===== config.mk =====
export PLATFORM = asap7
export DESIGN_NAME = nes_oam_dma
export DESIGN_NICKNAME = d
export VERILOG_FILES = /design/src/rtl/nes_pkg.sv /design/src/rtl/nes_oam_dma.sv
export SDC_FILE = /design/constraint.sdc
export NUM_CORES = 1
export LEC_CHECK = 0
export BUFFER_PORTS_ARGS = -buffer_cell BUFx4_ASAP7_75t_R
export CAP_MARGIN = 10
export CORE_ASPECT_RATIO = 0.75
export CORE_UTILIZATION = 52
export CORNER = WC
export DETAILED_ROUTE_END_ITERATION = 6
export PLACE_DENSITY = 0.81
export SLEW_MARGIN = 30
export SYNTH_ARGS = -nofsm -noshare
export SYNTH_HDL_FRONTEND = slang
export SYNTH_SLANG_ARGS = --single-unit
export TNS_END_PERCENT = 20

===== constraint.sdc =====
# times in ps, capacitances in fF
create_clock -name clk -period 440 [get_ports clk]
set_input_delay 110 -clock clk [delete_from_list [all_inputs] [get_ports clk]]
set_output_delay 110 -clock clk [all_outputs]
set_load 1 [all_outputs]

===== src/rtl/nes_pkg.sv =====
// Shared NES bus constants and the DMA state encoding used by the OAM DMA,
// bus arbiter and APU DMA blocks.
package nes_pkg;

  localparam logic [15:0] DMA_REG_ADDR = 16'h4014;
  localparam logic [15:0] OAMDATA_ADDR = 16'h2004;

  typedef enum logic [2:0] {
    S_IDLE  = 3'd0,
    S_HALT  = 3'd1,
    S_ALIGN = 3'd2,
    S_READ  = 3'd3,
    S_WRITE = 3'd4
  } dma_state_t;

endpackage


===== src/rtl/nes_oam_dma.sv =====
// OAM DMA: snoops CPU writes to $4014, halts the CPU and copies one 256-byte
// page into PPU OAM via $2004 using get/put-aligned read/write cycle pairs.
//
// state   | meaning
// --------+-----------------------------------------------------------
// S_IDLE  | waiting for a CPU write to the trigger register
// S_HALT  | CPU halted, waiting for it to reach a read cycle
// S_ALIGN | one dummy cycle so that every READ lands on a get cycle
// S_READ  | DMA reads {page, idx} from the bus
// S_WRITE | DMA writes the fetched byte to OAMDATA, advances idx
module nes_oam_dma
  import nes_pkg::dma_state_t;
  import nes_pkg::S_IDLE;
  import nes_pkg::S_HALT;
  import nes_pkg::S_ALIGN;
  import nes_pkg::S_READ;
  import nes_pkg::S_WRITE;
#(
  parameter logic [15:0] DMA_REG_ADDR = nes_pkg::DMA_REG_ADDR,
  parameter logic [15:0] OAMDATA_ADDR = nes_pkg::OAMDATA_ADDR
) (
  input  logic        clk,
  input  logic        rst,
  input  logic [15:0] cpu_addr,
  input  logic [7:0]  cpu_dout,
  input  logic        cpu_rw,
  input  logic [7:0]  bus_din,
  output logic        cpu_halt,
  output logic        dma_active,
  output logic [15:0] dma_addr,
  output logic [7:0]  dma_dout,
  output logic        dma_rw
);

  dma_state_t  state;
  logic [7:0]  page;
  logic [7:0]  idx;
  logic [7:0]  data;
  logic        parity;
  logic        trigger;

  assign trigger = !cpu_rw && (cpu_addr == DMA_REG_ADDR);

  // parity: 0 = get cycle, 1 = put cycle; runs regardless of DMA activity
  always_ff @(posedge clk or posedge rst) begin
    if (rst) begin
      state  <= S_IDLE;
      parity <= 1'b0;
      page   <= 8'h00;
      idx    <= 8'h00;
      data   <= 8'h00;
    end else begin
      parity <= ~parity;
      case (state)
        S_IDLE: begin
          if (trigger) begin
            page  <= cpu_dout;
            idx   <= 8'h00;
            state <= S_HALT;
          end
        end
        S_HALT: begin
          // a 6502 write cycle cannot be stalled, so wait for a read
          if (cpu_rw) state <= parity ? S_READ : S_ALIGN;
        end
        S_ALIGN: state <= S_READ;
        S_READ: begin
          data  <= bus_din;
          state <= S_WRITE;
        end
        S_WRITE: begin
          idx   <= idx + 8'd1;
          state <= (idx == 8'hFF) ? S_IDLE : S_READ;
        end
        default: state <= S_IDLE;
      endcase
    end
  end

  // outputs depend on registered state only
  always_comb begin
    cpu_halt   = (state != S_IDLE);
    dma_active = 1'b0;
    dma_addr   = 16'h0000;
    dma_dout   = 8'h00;
    dma_rw     = 1'b1;
    case (state)
      S_READ: begin
        dma_active = 1'b1;
        dma_addr   = {page, idx};
      end
      S_WRITE: begin
        dma_active = 1'b1;
        dma_addr   = OAMDATA_ADDR;
        dma_dout   = data;
        dma_rw     = 1'b0;
      end
      default: ;
    endcase
  end

endmodule


==> flow_summary.yaml, run 1 <==
outcome:
  run_status: "finished, violations left"
  violations: "negative setup slack"
pwr:
  combPwrFrac_pct: 63.7
  p_sw_share_pct: 38.2
  total_power_mw: 0.352
  seqPwrFrac_pct: 30.2
  p_int_mw: 0.217
  leakage_nw: 442
  p_per_area_mw_per_mm2: 9910
  vdd_drop_max_v: 0.00383
  clkPwrFrac_pct: 6.1
  p_switching_mw: 0.134
setup_path:
  arrival_ps: 378
  reg2reg_depth: 7
  cp-end-kind: "primary output"
  required_ps: 330
  critical_path.max_fanout: 5
  path_class: "flip-flop to primary output"
  cp-start-kind: "flip-flop"
  rrSetupSlack_ps: 14
synth:
  synth_ff_type: "DFFASRHQNx1"
  netlist.area_leader.share_pct: 42.0
  async_reset_ff_share_pct: 100
  synth_area_leaders: "DFFASRHQNx1 (42%), NOR2x1 (9.3%), NAND2x1 (5.2%)"
  yosys.cell_types.count: 25
  synth.avg_cell_area_um2: 0.130
  syn_area_um2: 25.3
  yosys.area.top_type: "DFFASRHQNx1"
  ys_warn_count: 1
  syn-instance-count: 194
  ys_ff_latch: 28
  yosysSeqAreaShare_pct: 42.0
timing:
  worst_pin_slew_ps: 186
  hold_viol_final: 0
  finalMaxSlewViolations: 0
  rsz0062_at_grt: "yes"
  finClkSkew_ps: 7.86
  setup_slack_ps: -48.5
  fmax_mhz: 2050
  timing.slew.headroom_pct: 41.7
  setup_tns_ps: -1137
  setup_violations: 27
  min_period_ps: 488
  final.period_utilization_pct: 111
clock_tree:
  cts_tree: "done"
  numCtsBuffers: 3
  clockRootBuffer: "BUFx2"
  htreeDepth: 1
  cts_buffer_depth: 2
  holdBufCountCts: 0
  clock_sink_count: 28
  clkTransAtPathRegs_ps: 66
  clk_latency_ps: 75
floorplan:
  fp.dieH_um: 8.04
  coreArea_um2: 47.5
  num_rows: 22
  die_w_um: 10.1
  dieArea_um2: 80.8
  initial_core_util_pct: 53.3
  io_pins: 62
drt:
  wl_m4_um: 83
  drt_iter0_markers: 41
  drcViolationCount: 0
  drt-wirelength-per-cell_um: 1.55
  wirelength_um: 524
  antenna_left: 0
  vias: 2034
  wl_m3_um: 220
  routed_via_density: 6.02
  top_layer_used: "M5"
  drt-m2-wl_um: 199
  drt-pass1-iter-count: 4
final_layout:
  syn_to_final_growth_pct: 40.3
  diodes: 0
  final_common_cell: "BUFx4"
  fin_cells: 338
  finish.utilization_pct: 74.7
  final_cell_mix: "BUFx4 (45), DFFASRHQNx1 (28), TIEHIx1 (28)"
  nets: 331
  final_layout_size_suffix_gt1_share_pct: 40.8
run:
  maxCapViolations: 0
global_route:
  grt_usage_pct: 8.20
  grt_pass1_wl_um: 864
  grt_pass1_vias: 1946
  gr-total-overflow: 0
  grt_max_degree: 29
hold_path:
  hp-class: "input pin to flip-flop"
  holdPathStages: 2
placed_design:
  place_congestion: 0.538
  io_buffers: 61
  hpwl_um: 410
  dpl.cell_count: 329
## power by group through the flow
stage	logic [mW]	clock network (mW)	registers (mW)
2_1_floorplan	0.146	0	0.107
5_1_grt	0.235	0.0236	0.108
3_5_place_dp	0.208	0	0.108
4_1_cts	0.221	0.0222	0.106
3_3_place_gp	0.206	0	0.107
6_report	0.224	0.0215	0.106
## routing by layer
layer | vias up | global-route usage [%]
M1 | 825 | -
M2 | 1059 | 19.7
M3 | 131 | 13.5
M4 | 19 | 5.35
M5 | 0 | 2.45
M6 | 0 | 0
M7 | - | 0
## sequential cells by signal, summed over array words and instances, names as in the netlist
signal,count
data,8
idx,8
page,8
state,3
parity,1
## layout make-up
cell class | instances | area (um2)
Tie cell | 28 | 1.22
Clock buffer | 3 | 0.219
Timing Repair Buffer | 80 | 8.27
Tap cell | 44 | 1.28
Fill cell | 277 | 12.0
Inverter | 28 | 1.27
Multi-Input combinational cell | 127 | 12.6
Sequential cell | 28 | 10.6
## critical path: stages (launching register included)
cell         delay [ps]
DFFASRHQNx1         105
BUFx3                37
OR3x1                64
BUFx3                48
NOR2x1               21
BUFx4f               29
## cells by family after synthesis
family | after synthesis | synth area share (%)
and+or+nand+nor | 91 | 33.3
other | 1 | 0.173
AOI/OAI and AO/OA | 36 | 16.3
buffers and inverters | 38 | 8.25
DFF | 28 | 42.0
## synthesized netlist by cell type (3+ instances only)
library cell,instances
AND2x2,11
AND3x1,6
AND4x1,8
AND5x1,3
AO21x1,4
AO221x1,5
AOI21x1,10
BUFx2,5
BUFx3,4
DFFASRHQNx1,28
INVx1,28
NAND2x1,15
NOR2x1,27
OA21x2,12
OAI21x1,3
OR2x2,5
OR3x1,5
OR4x1,6
## worst paths after layout
path / from / to
worst max register to register: state[1] / data[2]
worst max-delay path: state[1] / dma_addr[14]
worst min-delay path: bus_din[5] / data[5]
max in group asynchronous: rst / page[2]
min in group asynchronous: rst / idx[1]
worst min register to register: parity / parity
## timing repair
action                     4_1_cts  5_1_grt
setup buffers                    4        0
setup endpoints to repair       27       27
cloned                           1        1
pin swaps                        2        1
resized for setup               26        4
## per-stage QoR
step / worst slack [ps] / hold WS [ps] / cell area [um2]
3_3_place_gp: 25.3 / 75.5 / 34.2
3_5_place_dp: 23.7 / 76.2 / 34.2
6_report: -48.5 / 67.6 / 35.5
4_1_cts: -51.1 / 65.0 / 35.3
2_1_floorplan: 22.4 / 70.7 / 26.5
5_1_grt: -63.5 / 60.7 / 35.5
(Power assumes the default switching activity.)
==> inputs of run 2 (changes only) <==
--- a/config.mk
+++ b/config.mk
@@ -12,6 +12,7 @@
 export CORNER = WC
 export DETAILED_ROUTE_END_ITERATION = 6
 export PLACE_DENSITY = 0.81
+export REMOVE_ABC_BUFFERS = 1
 export SLEW_MARGIN = 30
 export SYNTH_ARGS = -nofsm -noshare
 export SYNTH_HDL_FRONTEND = slang
==> run 2 against run 1 <==
Net effect: the run still ends with negative setup slack unresolved; global-route usage grew 0.093 points; via count grew 2.8%; critical path depth is the same; wire length grew 1.7%; clock power grew 34%; final area grew 1.3%; sequential power is essentially flat; flip-flop and latch count is the same; sequential share of layout area shrank 0.39 points; critical path type unchanged; critical endpoint is now dma_addr[10]; largest power group unchanged.
==> flow_summary.yaml, run 2 (same netlist as run 1, synthesis figures left out) <==
setup_path:
  critical_path.max_fanout: 4
  worstReg2RegStart: "state[0]"
  worst-path-buf-inv: 3
  startpoint: "state[0]"
  path_class: "flip-flop to primary output"
  cp-end-kind: "primary output"
  crit_top_cell: "BUFx3"
  arrival_ps: 383
  required_ps: 330
  critPathSlowestCell: "DFFASRHQNx1"
  critPathTopFamily: "buffers and inverters"
  slowest_delay_ps: 107
  cp_cell_sequence: "BUFx3 > OR3x2 > BUFx3 > NOR2x1 > BUFx4f"
  cp-start-kind: "flip-flop"
timing:
  fmax_mhz: 2030
  finalMaxSlewViolations: 0
  final.period_utilization_pct: 112
  setup_tns_ps: -1090
  rsz0062_at_grt: "yes"
  holdWs_ps: 61.5
  worst_pin_slew_ps: 186
  setup_slack_ps: -53.2
  hold_viol_final: 0
  finClkSkew_ps: 10.0
  timing.slew.headroom_pct: 41.8
  setup_violations: 26
  min_period_ps: 493
final_layout:
  final_cell_mix: "BUFx4 (37), DFFASRHQNx1 (28), TIEHIx1 (28)"
  n_fill_cell: 261
  regArea_um2: 10.6
  nets: 329
  syn_to_final_growth_pct: 42.2
  final_layout_size_suffix_gt1_share_pct: 42.0
  final_design_area_no_fill_um2: 35.9
  multi_input_area_um2: 12.8
  reg_top3: "data (8), idx (8), page (8)"
  finish.utilization_pct: 75.7
  diodes: 0
  final_common_cell: "BUFx4"
floorplan:
  fp.dieH_um: 8.04
  die_w_um: 10.1
  initial_core_util_pct: 53.3
  io_pins: 62
  dieArea_um2: 80.8
  num_rows: 22
  coreArea_um2: 47.5
placed_design:
  place_congestion: 0.540
  hpwl_um: 419
  io_buffers: 61
  placed_cell_area_um2: 34.2
outcome:
  run_status: "finished, violations left"
  violations: "negative setup slack"
drt:
  drcViolationCount: 0
  routed_via_density: 6.20
  wl_m3_um: 234
  drt-m2-wl_um: 198
  vias: 2090
  antenna_left: 0
  drt_iter0_markers: 51
  drt-pass1-iter-count: 4
  wl_m4_um: 83
  wirelength_um: 533
  drt-wirelength-per-cell_um: 1.58
global_route:
  busiest_layer: "M2"
  grt_use_m2_pct: 18.9
  use_m4_pct: 5.40
  grt_usage_pct: 8.29
  grt_pass1_wl_um: 882
  use_m3_pct: 14.9
  grt_pass1_vias: 1974
  grt_max_degree: 29
  gr-total-overflow: 0
pwr:
  leakage_nw: 457
  p_per_area_mw_per_mm2: 10100
  vdd_drop_max_v: 0.00401
  total_power_mw: 0.363
clock_tree:
  htreeDepth: 1
  cts_buffer_depth: 2
  numCtsBuffers: 3
  clock_sink_count: 28
  clkTransAtPathRegs_ps: 75
  cts_tree: "done"
  clk_latency_ps: 79
  clockRootBuffer: "BUFx2"
run:
  maxCapViolations: 0
hold_path:
  min_from: "bus_din[4]"
  hp-class: "input pin to flip-flop"
## run 2: cell types whose count changed in the layout (fill, tap and decap cells not counted), moves of 3 or more
cell and delta:
BUFx2 -3, NOR2x2 +4, BUFx4f +4, BUFx6f +3, NOR2x1 -4, BUFx4 -8
## run 2: power breakdown
group / internal (mW) / switching [mW]
Sequential: 0.0872 / 0.0193
Combinational: 0.127 / 0.101
Clock: 0.0115 / 0.0174
## run 2: path summary, 6_finish.rpt
check	to	slack (ps)	cells past startpoint
max	dma_addr[10]	-53	5
min	data[4]	61	2
max reg2reg	data[7]	14	7
min reg2reg	parity	73	0
max in group asynchronous	page[7]	315	2
min in group asynchronous	data[0]	74	2
## run 2: per-stage QoR
stage / instances / setup WS [ps]
CTS: 336 / -49.8
global route: 337 / -65.4
floorplan: 211 / -202
finish: 337 / -53.2
detailed placement: 329 / 19.8
global placement: 329 / 25.2
## run 2: per-layer routing
layer  up-vias  share of wire [%]
M1         822                  -
M2        1087                 37
M3         151                 44
M4          30                 16
M5           0                3.2
M6           0                  0
M7           -                  0
## run 2: final cells by class
class | count | area share [%]
clock buffers | 4 | 1.10
inverters | 28 | 3.53
multi-input cells | 127 | 35.7
flip-flops and latches | 28 | 29.5
well taps | 44 | 3.57
tie cells | 28 | 3.41
repair buffers | 78 | 23.1
## run 2: timing repair
item | in CTS | in global routing
pin swaps | 2 | 1
cloned | 0 | 1
gates resized for setup | 22 | 23
hold buffers | 0 | 0
setup buffers | 3 | 0
endpoints found under the setup margin | 27 | 33
==> inputs of run 3 (changes only) <==
==> constraint.sdc (replaced) <==
# times in ps, capacitances in fF
create_clock -name clk -period 440 [get_ports clk]
set_input_delay 88 -clock clk [delete_from_list [all_inputs] [get_ports clk]]
set_output_delay 88 -clock clk [all_outputs]
set_load 1 [all_outputs]
==> run 3 against run 2 <==
Net effect: the run still ends with negative setup slack unresolved; first-iteration DRC count rose by 35%; wire length rose by 8.3%; count of clock-buffer cells in the layout fell by 1; via count rose by 4.2%; flip-flop and latch count did not move.
==> flow_summary.yaml, run 3 (same netlist as run 1, synthesis figures left out) <==
final_layout:
  nets: 327
  final_design_area_no_fill_um2: 35.9
  final_cell_mix: "BUFx4 (37), DFFASRHQNx1 (28), TIEHIx1 (28)"
  reg_top3: "data (8), idx (8), page (8)"
  diodes: 0
  final_layout_size_suffix_gt1_share_pct: 41.6
  final_common_cell: "BUFx4"
  syn_to_final_growth_pct: 41.9
timing:
  finClkSkew_ps: 10.4
  setup_tns_ps: -1130
  min_period_ps: 500
  final.period_utilization_pct: 114
  hold_viol_final: 0
  finalMaxSlewViolations: 0
  setup_slack_ps: -60.0
  setup_violations: 26
  timing.slew.headroom_pct: 42.1
  rsz0062_at_grt: "yes"
  worst_pin_slew_ps: 185
  fmax_mhz: 2000
setup_path:
  critPathSlowestCell: "DFFASRHQNx1"
  worst-path-buf-inv: 3
  cp-start-kind: "flip-flop"
  slowest_delay_ps: 116
  cp-end-kind: "primary output"
  worstReg2RegStart: "state[1]"
  reg2reg_depth: 6
  cp_cell_sequence: "BUFx3 > OR3x2 > BUFx6f > NOR2x1 > BUFx4f"
  critical_path.max_fanout: 6
  timing.rr.end: "data[1]"
  path_class: "flip-flop to primary output"
  required_ps: 352
  critPathTopFamily: "flip-flops"
  arrival_ps: 412
  rrSetupSlack_ps: 35
drt:
  vias: 2178
  drt_iter0_markers: 69
  antenna_left: 0
  wirelength_um: 577
  routed_via_density: 6.50
  wl_m4_um: 99
  drt-pass1-iter-count: 4
  drcViolationCount: 0
  drt-m2-wl_um: 196
  wl_m3_um: 263
  drt-wirelength-per-cell_um: 1.72
clock_tree:
  clk_latency_ps: 80
  htreeDepth: 1
  numCtsBuffers: 3
  cts_tree: "done"
  cts_buffer_depth: 2
  clock_sink_count: 28
  clockRootBuffer: "BUFx2"
  holdBufCountCts: 0
  clkTransAtPathRegs_ps: 77
outcome:
  violations: "negative setup slack"
  run_status: "finished, violations left"
pwr:
  leakage_nw: 453
  p_int_mw: 0.225
  p_sw_share_pct: 38.6
  seqPwrFrac_pct: 29.0
  combPwrFrac_pct: 64.3
  p_per_area_mw_per_mm2: 10200
  vdd_drop_max_v: 0.00367
  p_switching_mw: 0.141
  clkPwrFrac_pct: 6.6
hold_path:
  min_to: "data[2]"
  min_from: "bus_din[2]"
  holdPathStages: 2
  hp-class: "input pin to flip-flop"
floorplan:
  initial_core_util_pct: 53.3
  io_pins: 62
  fp.dieH_um: 8.04
  die_w_um: 10.1
  dieArea_um2: 80.8
  coreArea_um2: 47.5
  num_rows: 22
placed_design:
  place_congestion: 0.545
  hpwl_um: 412
  io_buffers: 61
  placed_cell_area_um2: 33.8
global_route:
  grt_pass1_wl_um: 924
  grt_max_degree: 29
  gr-total-overflow: 0
  grt_pass1_vias: 2041
  grt_usage_pct: 8.92
run:
  maxCapViolations: 0
==> run 3: cell count changes in the layout (fill, tap and decap cells not counted), sizes merged <==
cell  change
BUF       -3
INV       +1
==> run 3: per-stage QoR <==
stage	setup slack [ps]	power [mW]	hold slack (ps)	util [%]	cells
floorplan	-180	0.248	70.7	-	211
global placement	30.9	0.310	75.3	71.2	324
detailed placement	24.8	0.313	74.1	71.2	324
CTS	-52.4	0.363	38.3	75.1	335
global route	-72.0	0.380	32.3	75.6	335
finish	-60.0	0.367	37.9	75.6	335
==> run 3: what timing repair did <==
action	CTS	global route
endpoints found under the setup margin	26	27
setup buffers	4	0
pin swaps	1	0
gates resized for setup	41	11
gates cloned	3	0
==> run 3: power groups by stage <==
stage / combinational [mW] / clock, mW / sequential [mW]
final: 0.236 / 0.0243 / 0.107
after global routing: 0.246 / 0.0263 / 0.108
after CTS: 0.232 / 0.0246 / 0.106
after detailed placement: 0.205 / 0 / 0.107
after global placement: 0.203 / 0 / 0.107
after floorplan: 0.136 / 0 / 0.112
==> run 3: worst max-delay path by stage <==
| stage | startpoint | end | slack [ps] | cells past startpoint |
|---|---|---|---|---|
| after floorplan | state[2] | dma_addr[2] | -180 | 4 |
| after global placement | cpu_addr[6] | page[5] | 31 | 5 |
| after detailed placement | cpu_addr[6] | page[1] | 25 | 5 |
| after CTS | state[1] | dma_addr[13] | -52 | 5 |
| after global routing | state[1] | dma_addr[8] | -72 | 5 |
| final | state[1] | dma_addr[8] | -60 | 5 |
==> run 3: layout make-up <==
class	count	area, um2
multi-input combinational	127	12.8
fill	264	11.6
sequential	28	10.6
timing repair buffer	76	8.33
inverter	28	1.28
tap	44	1.28
tie	28	1.22
clock buffer	3	0.219
clock inverter	1	0.0729
==> run 3: routing by layer <==
layer / share of wire, % / GRT usage [%] / vias up
M1: - / - / 818
M5: 3.1 / 2.30 / 0
M4: 17 / 5.24 / 32
M7: 0 / 0 / -
M2: 34 / 19.9 / 1136
M6: 0 / 0 / 0
M3: 46 / 16.6 / 192
